**config.mk**
```make
export PLATFORM = ihp-sg13g2
export DESIGN_NAME = ip_codma_bus_arbiter
export DESIGN_NICKNAME = d
export VERILOG_FILES = /design/src/rtl/ip_codma_pkg.sv /design/src/rtl/ip_codma_rr_picker.sv /design/src/rtl/ip_codma_bus_arbiter.sv
export SDC_FILE = /design/constraint.sdc
export NUM_CORES = 1
export LEC_CHECK = 0
export BUFFER_PORTS_ARGS = -buffer_cell sg13g2_buf_2
export CAP_MARGIN = 40
export CORE_ASPECT_RATIO = 1.25
export CORE_UTILIZATION = 39
export DETAILED_ROUTE_END_ITERATION = 8
export GPL_TIMING_DRIVEN = 1
export HOLD_SLACK_MARGIN = 0.08
export PLACE_DENSITY_LB_ADDON = 0.12
export SETUP_SLACK_MARGIN = 0.5
export SKIP_CTS_REPAIR_TIMING = 1
export SYNTH_ARGS = -nofsm -noshare
export SYNTH_HDL_FRONTEND = slang
export SYNTH_HIERARCHICAL = 1
export SYNTH_SLANG_ARGS = --single-unit
```
**constraint.sdc**
```tcl
create_clock -name clk_i -period 1.77 [get_ports clk_i]
set_input_delay 0.177 -clock clk_i [delete_from_list [all_inputs] [get_ports clk_i]]
set_output_delay 0.177 -clock clk_i [all_outputs]
set_load 0.05 [all_outputs]
```
**src/rtl/ip_codma_pkg.sv**
```systemverilog
// Shared types and constants for the codma bus arbiter.
//   arb_state_t   : arbiter FSM states
//   BUS_SIZE_IDLE : value driven on bus_size_o while no transfer owns the bus
package ip_codma_pkg;

    typedef enum logic [1:0] {
        ARB_IDLE    = 2'd0,
        ARB_ASK     = 2'd1,
        ARB_GRANTED = 2'd2,
        ARB_ERROR   = 2'd3
    } arb_state_t;

    localparam logic [7:0] BUS_SIZE_IDLE = 8'd9;

endpackage

```
**src/rtl/ip_codma_rr_picker.sv**
```systemverilog
// Combinational round-robin select: first asserted request at or after ptr,
// wrapping from NUM_CH-1 back to 0.
//   req           in   NUM_CH   request vector
//   ptr           in   IDX_W    search start channel (must be < NUM_CH)
//   grant_oh_c    out  NUM_CH   one-hot winner (0 when no request)
//   grant_idx_c   out  IDX_W    winner index
//   grant_valid_c out  1        any request present
module ip_codma_rr_picker
    import ip_codma_pkg::*;
#(
    parameter int unsigned NUM_CH = 2,
    parameter int unsigned IDX_W  = 1
) (
    input  logic [NUM_CH-1:0] req,
    input  logic [IDX_W-1:0]  ptr,
    output logic [NUM_CH-1:0] grant_oh_c,
    output logic [IDX_W-1:0]  grant_idx_c,
    output logic              grant_valid_c
);

    logic [IDX_W-1:0] cand;

    // Walk channels starting at ptr; the first hit wins.
    always_comb begin
        grant_oh_c    = '0;
        grant_idx_c   = '0;
        grant_valid_c = 1'b0;
        cand          = '0;
        for (int k = 0; k < NUM_CH; k++) begin
            cand = IDX_W'((int'(ptr) + k) % NUM_CH);
            if (!grant_valid_c && req[cand]) begin
                grant_valid_c     = 1'b1;
                grant_idx_c       = cand;
                grant_oh_c[cand]  = 1'b1;
            end
        end
    end

endmodule

```
**src/rtl/ip_codma_bus_arbiter.sv**
```systemverilog
// Round-robin arbiter and sole, fully registered master of the codma memory bus.
//   clk_i, reset_i (sync, active-high), stop_i (abort current transfer)
//   ch_req_i/ch_write_i/ch_addr_i/ch_size_i/ch_wdata_i : per-channel request side
//   ch_wbeat_o/ch_rvalid_o/ch_done_o/ch_err_o          : per-channel one-hot pulses
//   bus_rdata_o                                        : data of last accepted read beat
//   bus_read_o/bus_write_o/bus_write_valid_o/bus_size_o/bus_addr_o/bus_write_data_o : bus master
//   bus_grant_i/bus_read_valid_i/bus_read_data_i/bus_write_ready_i                  : bus slave side
// Write beats: after ch_wbeat_o the channel must present the next beat before the
// following clock edge; bus_write_valid_o is held low for that one cycle so the
// stale beat is never offered twice.
module ip_codma_bus_arbiter
    import ip_codma_pkg::*;
#(
    parameter int unsigned NUM_CH      = 2,
    parameter int unsigned ADDR_W      = 32,
    parameter int unsigned BEAT_W      = 64,
    parameter int unsigned TIMEOUT_CYC = 255
) (
    input  logic                     clk_i,
    input  logic                     reset_i,
    input  logic                     stop_i,
    input  logic [NUM_CH-1:0]        ch_req_i,
    input  logic [NUM_CH-1:0]        ch_write_i,
    input  logic [NUM_CH*ADDR_W-1:0] ch_addr_i,
    input  logic [NUM_CH*8-1:0]      ch_size_i,
    input  logic [NUM_CH*BEAT_W-1:0] ch_wdata_i,
    output logic [NUM_CH-1:0]        ch_wbeat_o,
    output logic [NUM_CH-1:0]        ch_rvalid_o,
    output logic [BEAT_W-1:0]        bus_rdata_o,
    output logic [NUM_CH-1:0]        ch_done_o,
    output logic [NUM_CH-1:0]        ch_err_o,
    output logic                     bus_read_o,
    output logic                     bus_write_o,
    output logic                     bus_write_valid_o,
    output logic [7:0]               bus_size_o,
    output logic [ADDR_W-1:0]        bus_addr_o,
    output logic [BEAT_W-1:0]        bus_write_data_o,
    input  logic                     bus_grant_i,
    input  logic                     bus_read_valid_i,
    input  logic [BEAT_W-1:0]        bus_read_data_i,
    input  logic                     bus_write_ready_i
);

    localparam int unsigned IDX_W = (NUM_CH > 1) ? $clog2(NUM_CH) : 1;
    localparam int unsigned TMO_W = $clog2(TIMEOUT_CYC + 1);

    arb_state_t        state, state_n;
    logic [IDX_W-1:0]  rr_ptr, rr_ptr_n, owner, owner_n;
    logic              own_write, own_write_n;
    logic [7:0]        own_size, own_size_n, beat_cnt, beat_cnt_n;
    logic [TMO_W-1:0]  tmo_cnt, tmo_cnt_n;

    logic              read_n, write_n, wvalid_n;
    logic [7:0]        size_n;
    logic [ADDR_W-1:0] addr_n;
    logic [BEAT_W-1:0] wdata_n, rdata_n;
    logic [NUM_CH-1:0] wbeat_n, rvalid_n, done_n, err_n;

    logic [NUM_CH-1:0] pick_oh, own_oh;
    logic [IDX_W-1:0]  pick_idx;
    logic              pick_valid;

    logic [ADDR_W-1:0] addr_arr  [NUM_CH];
    logic [7:0]        size_arr  [NUM_CH];
    logic [BEAT_W-1:0] wdata_arr [NUM_CH];

    // Unpack flat per-channel buses.
    for (genvar g = 0; g < NUM_CH; g++) begin : g_unpack
        assign addr_arr[g]  = ch_addr_i[g*ADDR_W +: ADDR_W];
        assign size_arr[g]  = ch_size_i[g*8 +: 8];
        assign wdata_arr[g] = ch_wdata_i[g*BEAT_W +: BEAT_W];
    end

    assign own_oh = NUM_CH'(1) << owner;

    ip_codma_rr_picker #(
        .NUM_CH (NUM_CH),
        .IDX_W  (IDX_W)
    ) u_picker (
        .req           (ch_req_i),
        .ptr           (rr_ptr),
        .grant_oh_c    (pick_oh),
        .grant_idx_c   (pick_idx),
        .grant_valid_c (pick_valid)
    );

    // Next state plus next value of every registered output.
    always_comb begin
        state_n     = state;
        rr_ptr_n    = rr_ptr;
        owner_n     = owner;
        own_write_n = own_write;
        own_size_n  = own_size;
        beat_cnt_n  = beat_cnt;
        tmo_cnt_n   = tmo_cnt;
        read_n      = 1'b0;
        write_n     = 1'b0;
        wvalid_n    = 1'b0;
        size_n      = BUS_SIZE_IDLE;
        addr_n      = bus_addr_o;
        wdata_n     = bus_write_data_o;
        rdata_n     = bus_rdata_o;
        wbeat_n     = '0;
        rvalid_n    = '0;
        done_n      = '0;
        err_n       = '0;

        case (state)
            ARB_IDLE: begin
                if (pick_valid) begin
                    owner_n     = pick_idx;
                    own_write_n = ch_write_i[pick_idx];
                    own_size_n  = size_arr[pick_idx];
                    beat_cnt_n  = '0;
                    tmo_cnt_n   = '0;
                    rr_ptr_n    = (32'(pick_idx) == NUM_CH - 1) ? '0 : pick_idx + 1'b1;
                    if (size_arr[pick_idx] == 8'd0) begin
                        err_n = pick_oh;
                    end else begin
                        state_n = ARB_ASK;
                        addr_n  = addr_arr[pick_idx];
                        read_n  = !ch_write_i[pick_idx];
                        write_n = ch_write_i[pick_idx];
                        size_n  = size_arr[pick_idx];
                    end
                end
            end
            ARB_ASK: begin
                if (stop_i) begin
                    state_n = ARB_ERROR;
                    err_n   = own_oh;
                end else if (bus_grant_i) begin
                    state_n = ARB_GRANTED;
                    size_n  = own_size;
                    if (own_write) begin
                        wvalid_n = 1'b1;
                        wdata_n  = wdata_arr[owner];
                    end
                end else if (tmo_cnt == TMO_W'(TIMEOUT_CYC)) begin
                    state_n = ARB_ERROR;
                    err_n   = own_oh;
                end else begin
                    tmo_cnt_n = tmo_cnt + 1'b1;
                    read_n    = !own_write;
                    write_n   = own_write;
                    size_n    = own_size;
                end
            end
            ARB_GRANTED: begin
                size_n = own_size;
                if (stop_i) begin
                    state_n = ARB_ERROR;
                    err_n   = own_oh;
                    size_n  = BUS_SIZE_IDLE;
                end else if (!own_write) begin
                    if (bus_read_valid_i) begin
                        rvalid_n   = own_oh;
                        rdata_n    = bus_read_data_i;
                        beat_cnt_n = beat_cnt + 8'd1;
                        if (beat_cnt + 8'd1 == own_size) begin
                            done_n  = own_oh;
                            state_n = ARB_IDLE;
                            size_n  = BUS_SIZE_IDLE;
                        end
                    end
                end else if (bus_write_valid_o && bus_write_ready_i) begin
                    // Beat taken; valid drops for one cycle while the channel advances.
                    wbeat_n    = own_oh;
                    beat_cnt_n = beat_cnt + 8'd1;
                    if (beat_cnt + 8'd1 == own_size) begin
                        done_n  = own_oh;
                        state_n = ARB_IDLE;
                        size_n  = BUS_SIZE_IDLE;
                    end
                end else begin
                    wvalid_n = 1'b1;
                    wdata_n  = wdata_arr[owner];
                end
            end
            ARB_ERROR: begin
                state_n = ARB_IDLE;
            end
            default: begin
                state_n = ARB_ERROR;
                err_n   = own_oh;
            end
        endcase
    end

    // State, bookkeeping and output registers.
    always_ff @(posedge clk_i) begin
        if (reset_i) begin
            state             <= ARB_IDLE;
            rr_ptr            <= '0;
            owner             <= '0;
            own_write         <= 1'b0;
            own_size          <= '0;
            beat_cnt          <= '0;
            tmo_cnt           <= '0;
            bus_read_o        <= 1'b0;
            bus_write_o       <= 1'b0;
            bus_write_valid_o <= 1'b0;
            bus_size_o        <= BUS_SIZE_IDLE;
            bus_addr_o        <= '0;
            bus_write_data_o  <= '0;
            bus_rdata_o       <= '0;
            ch_wbeat_o        <= '0;
            ch_rvalid_o       <= '0;
            ch_done_o         <= '0;
            ch_err_o          <= '0;
        end else begin
            state             <= state_n;
            rr_ptr            <= rr_ptr_n;
            owner             <= owner_n;
            own_write         <= own_write_n;
            own_size          <= own_size_n;
            beat_cnt          <= beat_cnt_n;
            tmo_cnt           <= tmo_cnt_n;
            bus_read_o        <= read_n;
            bus_write_o       <= write_n;
            bus_write_valid_o <= wvalid_n;
            bus_size_o        <= size_n;
            bus_addr_o        <= addr_n;
            bus_write_data_o  <= wdata_n;
            bus_rdata_o       <= rdata_n;
            ch_wbeat_o        <= wbeat_n;
            ch_rvalid_o       <= rvalid_n;
            ch_done_o         <= done_n;
            ch_err_o          <= err_n;
        end
    end

endmodule
```
==> results of run 1 <==
==> routing by layer <==
layer / share of wire / wire length, um / vias to the layer above / GRT usage
Metal5: 0 / 0 / - / 0
Metal4: 0.025 / 1270 / 0 / 0.00197
Metal3: 0.48 / 25000 / 171 / 0.169
Metal2: 0.49 / 25600 / 4619 / 0.204
Metal1: - / - / 5490 / -
==> worst max-delay path: cells and delay by family (launching register included) <==
family	cells	cell delay [ns]
flip-flops	1	0.22
multiplexers	2	0.30
AND/OR/NAND/NOR	2	0.38
AO/OA/AOI/OAI	2	0.28
==> cell usage after synthesis <==
master	count	share of area
buf_2	24	0.011
buf_8	7	0.0086
or4_1	2	0.0015
nor2_1	239	0.091
a21oi_1	90	0.043
mux2_1	109	0.10
tiehi	1	0.00038
nor2b_1	8	0.0038
inv_1	17	0.0048
nand2_2	1	0.00057
nand3_1	5	0.0024
nor3_1	123	0.058
dfrbpq_1	208	0.53
xor2_1	2	0.0015
nand2b_2	1	0.00076
a221oi_1	3	0.0023
nor4_1	9	0.0051
buf_1	62	0.023
nor4_2	2	0.0023
nor2_2	3	0.0017
and3_1	1	0.00066
nor3_2	1	0.00085
or2_1	7	0.0033
nor2b_2	1	0.00066
nand2b_1	7	0.0033
buf_16	1	0.0024
nand2_1	147	0.056
and4_1	1	0.00076
a21oi_2	1	0.00076
a22oi_1	19	0.011
o21ai_1	20	0.0095
and2_1	9	0.0043
buf_4	3	0.0023
inv_2	1	0.00038
nand4_1	4	0.0023
xnor2_1	4	0.0030
a21o_1	3	0.0020
==> area by class of cell <==
| cell class | instances | area [um^2] |
|---|---|---|
| Clock buffer | 33 | 1390 |
| Fill cell | 2615 | 19700 |
| Inverter | 18 | 103 |
| Multi-Input combinational cell | 822 | 8480 |
| Sequential cell | 208 | 10200 |
| Tie cell | 208 | 1510 |
| Timing Repair Buffer | 705 | 7170 |
==> how the worst max path moves through the flow <==
stage                                        start                     endpoint  slack (ns)  cells after the start
after floorplan           beat_cnt[0]$_SDFFE_PP0P_        state[1]$_SDFFE_PP0P_        0.47                      9
after global placement                 ch_req_i[0]  bus_addr_o[26]$_SDFFE_PP0P_        0.27                      8
after detailed placement               ch_req_i[0]  bus_addr_o[16]$_SDFFE_PP0P_        0.23                      8
after CTS                      rr_ptr$_SDFFE_PP0P_  bus_addr_o[16]$_SDFFE_PP0P_        0.23                      7
after global routing           rr_ptr$_SDFFE_PP0P_     bus_size_o[3]$_SDFF_PP1_        0.36                      8
final                     beat_cnt[2]$_SDFFE_PP0P_        state[1]$_SDFFE_PP0P_        0.44                      6
==> flip-flops by register name (all words and copies together), names as in the netlist <==
name and count:
bus_rdata_o 64, bus_write_data_o 64, bus_addr_o 32, beat_cnt 8, bus_size_o 8, own_size 8, tmo_cnt 8, ch_done_o 2
ch_err_o 2, ch_rvalid_o 2, ch_wbeat_o 2, state 2, bus_read_o 1, bus_write_o 1, bus_write_valid_o 1, own_write 1
owner 1, rr_ptr 1
==> report_power, final <==
group | total (uW) | internal (uW) | switching, uW
registers | 6960 | 6830 | 137
clock network | 3840 | 2490 | 1350
logic | 2440 | 1040 | 1400
==> per-stage QoR <==
step / std cells / worst slack, ns
after floorplan: 1353 / 0.468
after global placement: 1841 / 0.265
after detailed placement: 1841 / 0.226
after CTS: 1874 / 0.228
after global routing: 1994 / 0.360
final: 1994 / 0.441
==> cells by family after synthesis <==
| group | count (synthesis) | synth area share |
|---|---|---|
| XOR/XNOR | 6 | 0.00455 |
| flip-flops | 208 | 0.532 |
| multiplexers | 109 | 0.103 |
| other | 1 | 0.000379 |
| buffers and inverters | 115 | 0.0533 |
| AO/OA/AOI/OAI | 136 | 0.0679 |
| AND/OR/NAND/NOR | 571 | 0.239 |
==> run summary, run 1 <==
Root buffer cell: buf_8
Seq/Total Area, Yosys: 0.532
RePlAce Congestion: 0.581
Clock transition at path regs: 0.03 ns
Crit path cell chain: and4_2 -> mux2_1 -> mux2_1 -> a21o_1 -> and2_2 -> a221oi_1
Clock sinks: 208
Max IR drop VDD: 0.00862 V
YS warnings: 4
Highest-count cells in the layout ignoring fill and taps: buf_2, tiehi, nor2_1, dfrbpq_1, nand2_1
Reg2Reg Capture Point: state[1]$_SDFFE_PP0P_
Largest net degree at the start of global routing: 9
CP Capture Type: flop
WHS Endpoint: owner$_SDFFE_PP0P_
Worst relative slew slack: 0.902
Lkg Pwr: 1.43 uW
Row count: 65
Setup slack, reg-to-reg: 0.44 ns
DP Wirelength: 40800 um
Clock Path Buffers: 3
Worst Clk Skew: 0.00720 ns
Input/output buffers: 460
FF-to-FF Start: beat_cnt[2]$_SDFFE_PP0P_
DIE AREA: 66000 um^2
Total track usage: 0.0929
Vias after detailed routing: 10300
Avg Inst Size Synth: 16.7 um^2
Core ar.: 48600 um^2
NumNets Final: 2276
Slowest cell on the critical path: and4_2
First-pass GRT wire length: 71100 um
Final worst-path cycle share: 0.751
Setup TNS: 0 ns
CTS Buf Count: 31
Max Clock Freq: 753 MHz
Crit path DAT: 1.49 ns
IO Pins: 461
Post-DP Area: 24900 um^2
Pre-antenna DRT Iters: 4
DRC Markers: 0
Worst R2R Path Depth: 6
# Taps: 0
Hold path start: reset_i
Mapped cell area: 19200 um^2
Hold Path Class: in -> reg
Initial core utilization: 0.394
Crit path top cell by count: mux2_1
Max Transition Viols Final: 0
Worst Setup Start Kind: flop
Area growth from synthesis to final layout: 50.7%
Clock Latency Late Sink: 0.30 ns
Routed wire per std cell: 26.0 um
Htree depth: 2
Hold slack: 0.0938 ns
Via density: 5.16
Max-fanout violation count: 0
Mapped Cells: 1146
Setup violators final: 0
RSZ-0062 raised after global routing: true
CP max stage delay: 0.23 ns
CP max FO: 8
Post-route antenna net violation count: 0
Synthesized flop and latch total: 208
Hold-critical path depth: 2
Max cap viols: 0
DIE WIDTH: 233 um
Worst setup path category: reg -> reg
Fin. Hold Viols: 0
Share of layout cells above drive strength 1: 0.346
Most common cell after layout, fill and taps aside: buf_2
Routed WL: 51900 um
Status: complete, no violations
Period minus WS final: 1.33 ns
Pwr dens: 459 nW/um^2
TritonCTS clock tree: done
Power consumption: 13200 uW
Slew @ Worst Pin: 0.246 ns
Unique masters post-synth: 37
Post-route cell area: 28900 um^2
DIE HEIGHT: 283 um
1st-iter DRT viols: 498
Final core occ: 0.594
Initial antenna violation count: 0
Vias in the first global route: 10400
Data required time of the worst path: 1.93 ns
Grt total ovfl: 0
Diodes inserted: 0
Note: power is estimated with default switching activity, not from simulation.
==> run 2: changes to the inputs <==
==> constraint.sdc (replaced) <==
create_clock -name clk_i -period 1.2 [get_ports clk_i]
set_input_delay 0.12 -clock clk_i [delete_from_list [all_inputs] [get_ports clk_i]]
set_output_delay 0.12 -clock clk_i [all_outputs]
set_load 0.05 [all_outputs]
==> run 2 against run 1 <==
Compared with the run above:
- utilization is 7.6 points higher
- the run now ends with negative setup slack unresolved
- design area is 13% higher
- critical path depth is 4 higher
- via count is 4.0% higher
- hold slack better by 0.0077 ns
- cell count is 4.3% higher
- setup slack worse by 0.52 ns
==> run summary, run 2 (same netlist as run 1, synthesis figures left out) <==
Status: finished, violations left
Failing checks: negative setup slack
IO Pins: 461
Total track usage: 0.0962
Routed wire per std cell: 26.7 um
Top Registers: bus_rdata_o x64, bus_write_data_o x64, bus_addr_o x32
CTS Buf Count: 31
Area growth from synthesis to final layout: 70.0%
Worst Clk Skew: 0.00782 ns
Clock Latency Late Sink: 0.30 ns
Root buffer cell: buf_8
Pre-antenna DRT Iters: 5
Worst Setup Start Kind: flop
Clock sinks: 208
Core ar.: 48600 um^2
Fin. Hold Viols: 0
Initial core utilization: 0.394
Clock Path Buffers: 3
Input/output buffers: 460
Max IR drop VDD: 0.00931 V
Final core occ: 0.670
Row count: 65
Post-Layout Cell Count: 2080
Data required time of the worst path: 1.37 ns
Most common cell after layout, fill and taps aside: buf_2
Clock transition at path regs: 0.03 ns
Slew @ Worst Pin: 0.268 ns
CP max FO: 7
Setup violators final: 41
Post-route antenna net violation count: 0
First-pass GRT wire length: 74100 um
Max Clock Freq: 782 MHz
Final worst-path cycle share: 1.07
Via density: 5.14
Largest net degree at the start of global routing: 9
Initial antenna violation count: 0
Worst relative slew slack: 0.893
Placed cell count: 1923
Max-fanout violation count: 0
RSZ-0062 raised after global routing: true
Htree depth: 2
Pwr dens: 626 nW/um^2
DIE AREA: 66000 um^2
Lkg Pwr: 1.30 uW
Crit path DAT: 1.45 ns
# Taps: 0
Post-DP Area: 26100 um^2
RePlAce Congestion: 0.568
NumNets Final: 2362
DRC Markers: 0
Vias in the first global route: 10700
1st-iter DRT viols: 499
CP Capture Type: flop
Worst setup path category: reg -> reg
Routed WL: 55500 um
Grt total ovfl: 0
Hold Path Class: in -> reg
Final worst slack: -0.0792 ns
DP Wirelength: 42000 um
Share of layout cells above drive strength 1: 0.519
DIE WIDTH: 233 um
Max Transition Viols Final: 0
Power consumption: 20400 uW
Diodes inserted: 0
Post-route cell area: 32600 um^2
DIE HEIGHT: 283 um
Highest-count cells in the layout ignoring fill and taps: buf_2, tiehi, dfrbpq_1, nor2_2, buf_1
Hold slack: 0.102 ns
Vias after detailed routing: 10700
TritonCTS clock tree: done
Period minus WS final: 1.28 ns
Max cap viols: 0
## run 2: cell types whose count changed in the layout (fill, tap and decap cells not counted), moves of 32 or more
cell     previous run  this run
nor2_1            198        72
buf_16             29        61
nor3_1             83        15
a21oi_1            88        22
nand2_2             4        81
nor3_2             41       109
a21oi_2             3        69
nand2_1           144        67
nor2_2             44       170
## run 2: stage by stage
step	TNS [ns]	setup slack [ns]
after floorplan	-0.801	-0.102
after global placement	-3.29	-0.120
after detailed placement	-6.71	-0.182
after CTS	-7.42	-0.188
after global routing	-7.75	-0.181
final	-1.97	-0.0792
## run 2: worst max-delay path, cell delays in order (launching register included)
cell and delay [ns]:
dfrbpq_1 0.17, nand2b_1 0.06, and2_2 0.12, buf_8 0.09
buf_1 0.07, a21o_2 0.17, and2_2 0.15, buf_4 0.10
buf_8 0.08, a22oi_1 0.06, nor3_1 0.08
## run 2: area by class of cell
cell class | count | area [um^2]
clock buffers | 33 | 1390
fillers | 2254 | 16000
inverters | 18 | 102
multi-input cells | 822 | 10000
flip-flops and latches | 208 | 10200
tie cells | 208 | 1510
repair buffers | 791 | 9340
## run 2: final timing paths
| check | from | to | slack (ns) | cells past startpoint |
|---|---|---|---|---|
| hold / removal | bus_grant_i | bus_write_valid_o$_SDFF_PP0_ | 0.10 | 3 |
| setup reg to reg | rr_ptr$_SDFFE_PP0P_ | bus_write_o$_SDFF_PP0_ | -0.08 | 10 |
| hold reg to reg | bus_rdata_o[10]$_SDFFE_PP0P_ | bus_rdata_o[10]$_SDFFE_PP0P_ | 0.29 | 2 |
| setup / recovery | rr_ptr$_SDFFE_PP0P_ | bus_write_o$_SDFF_PP0_ | -0.08 | 10 |
## run 2: metal layers
metal   part of all wire  GRT usage  wire length [um]  vias up
Metal1                 -          -                 -     5665
Metal2              0.52      0.217             28700     4859
Metal3              0.46      0.170             25300      167
Metal4             0.027    0.00151              1480        0
Metal5                 0          0                 0        -
## run 2: power by group
group	total (uW)	switching, uW	internal, uW
registers	10300	231	10100
clock network	5660	1980	3670
logic	4440	2360	2080
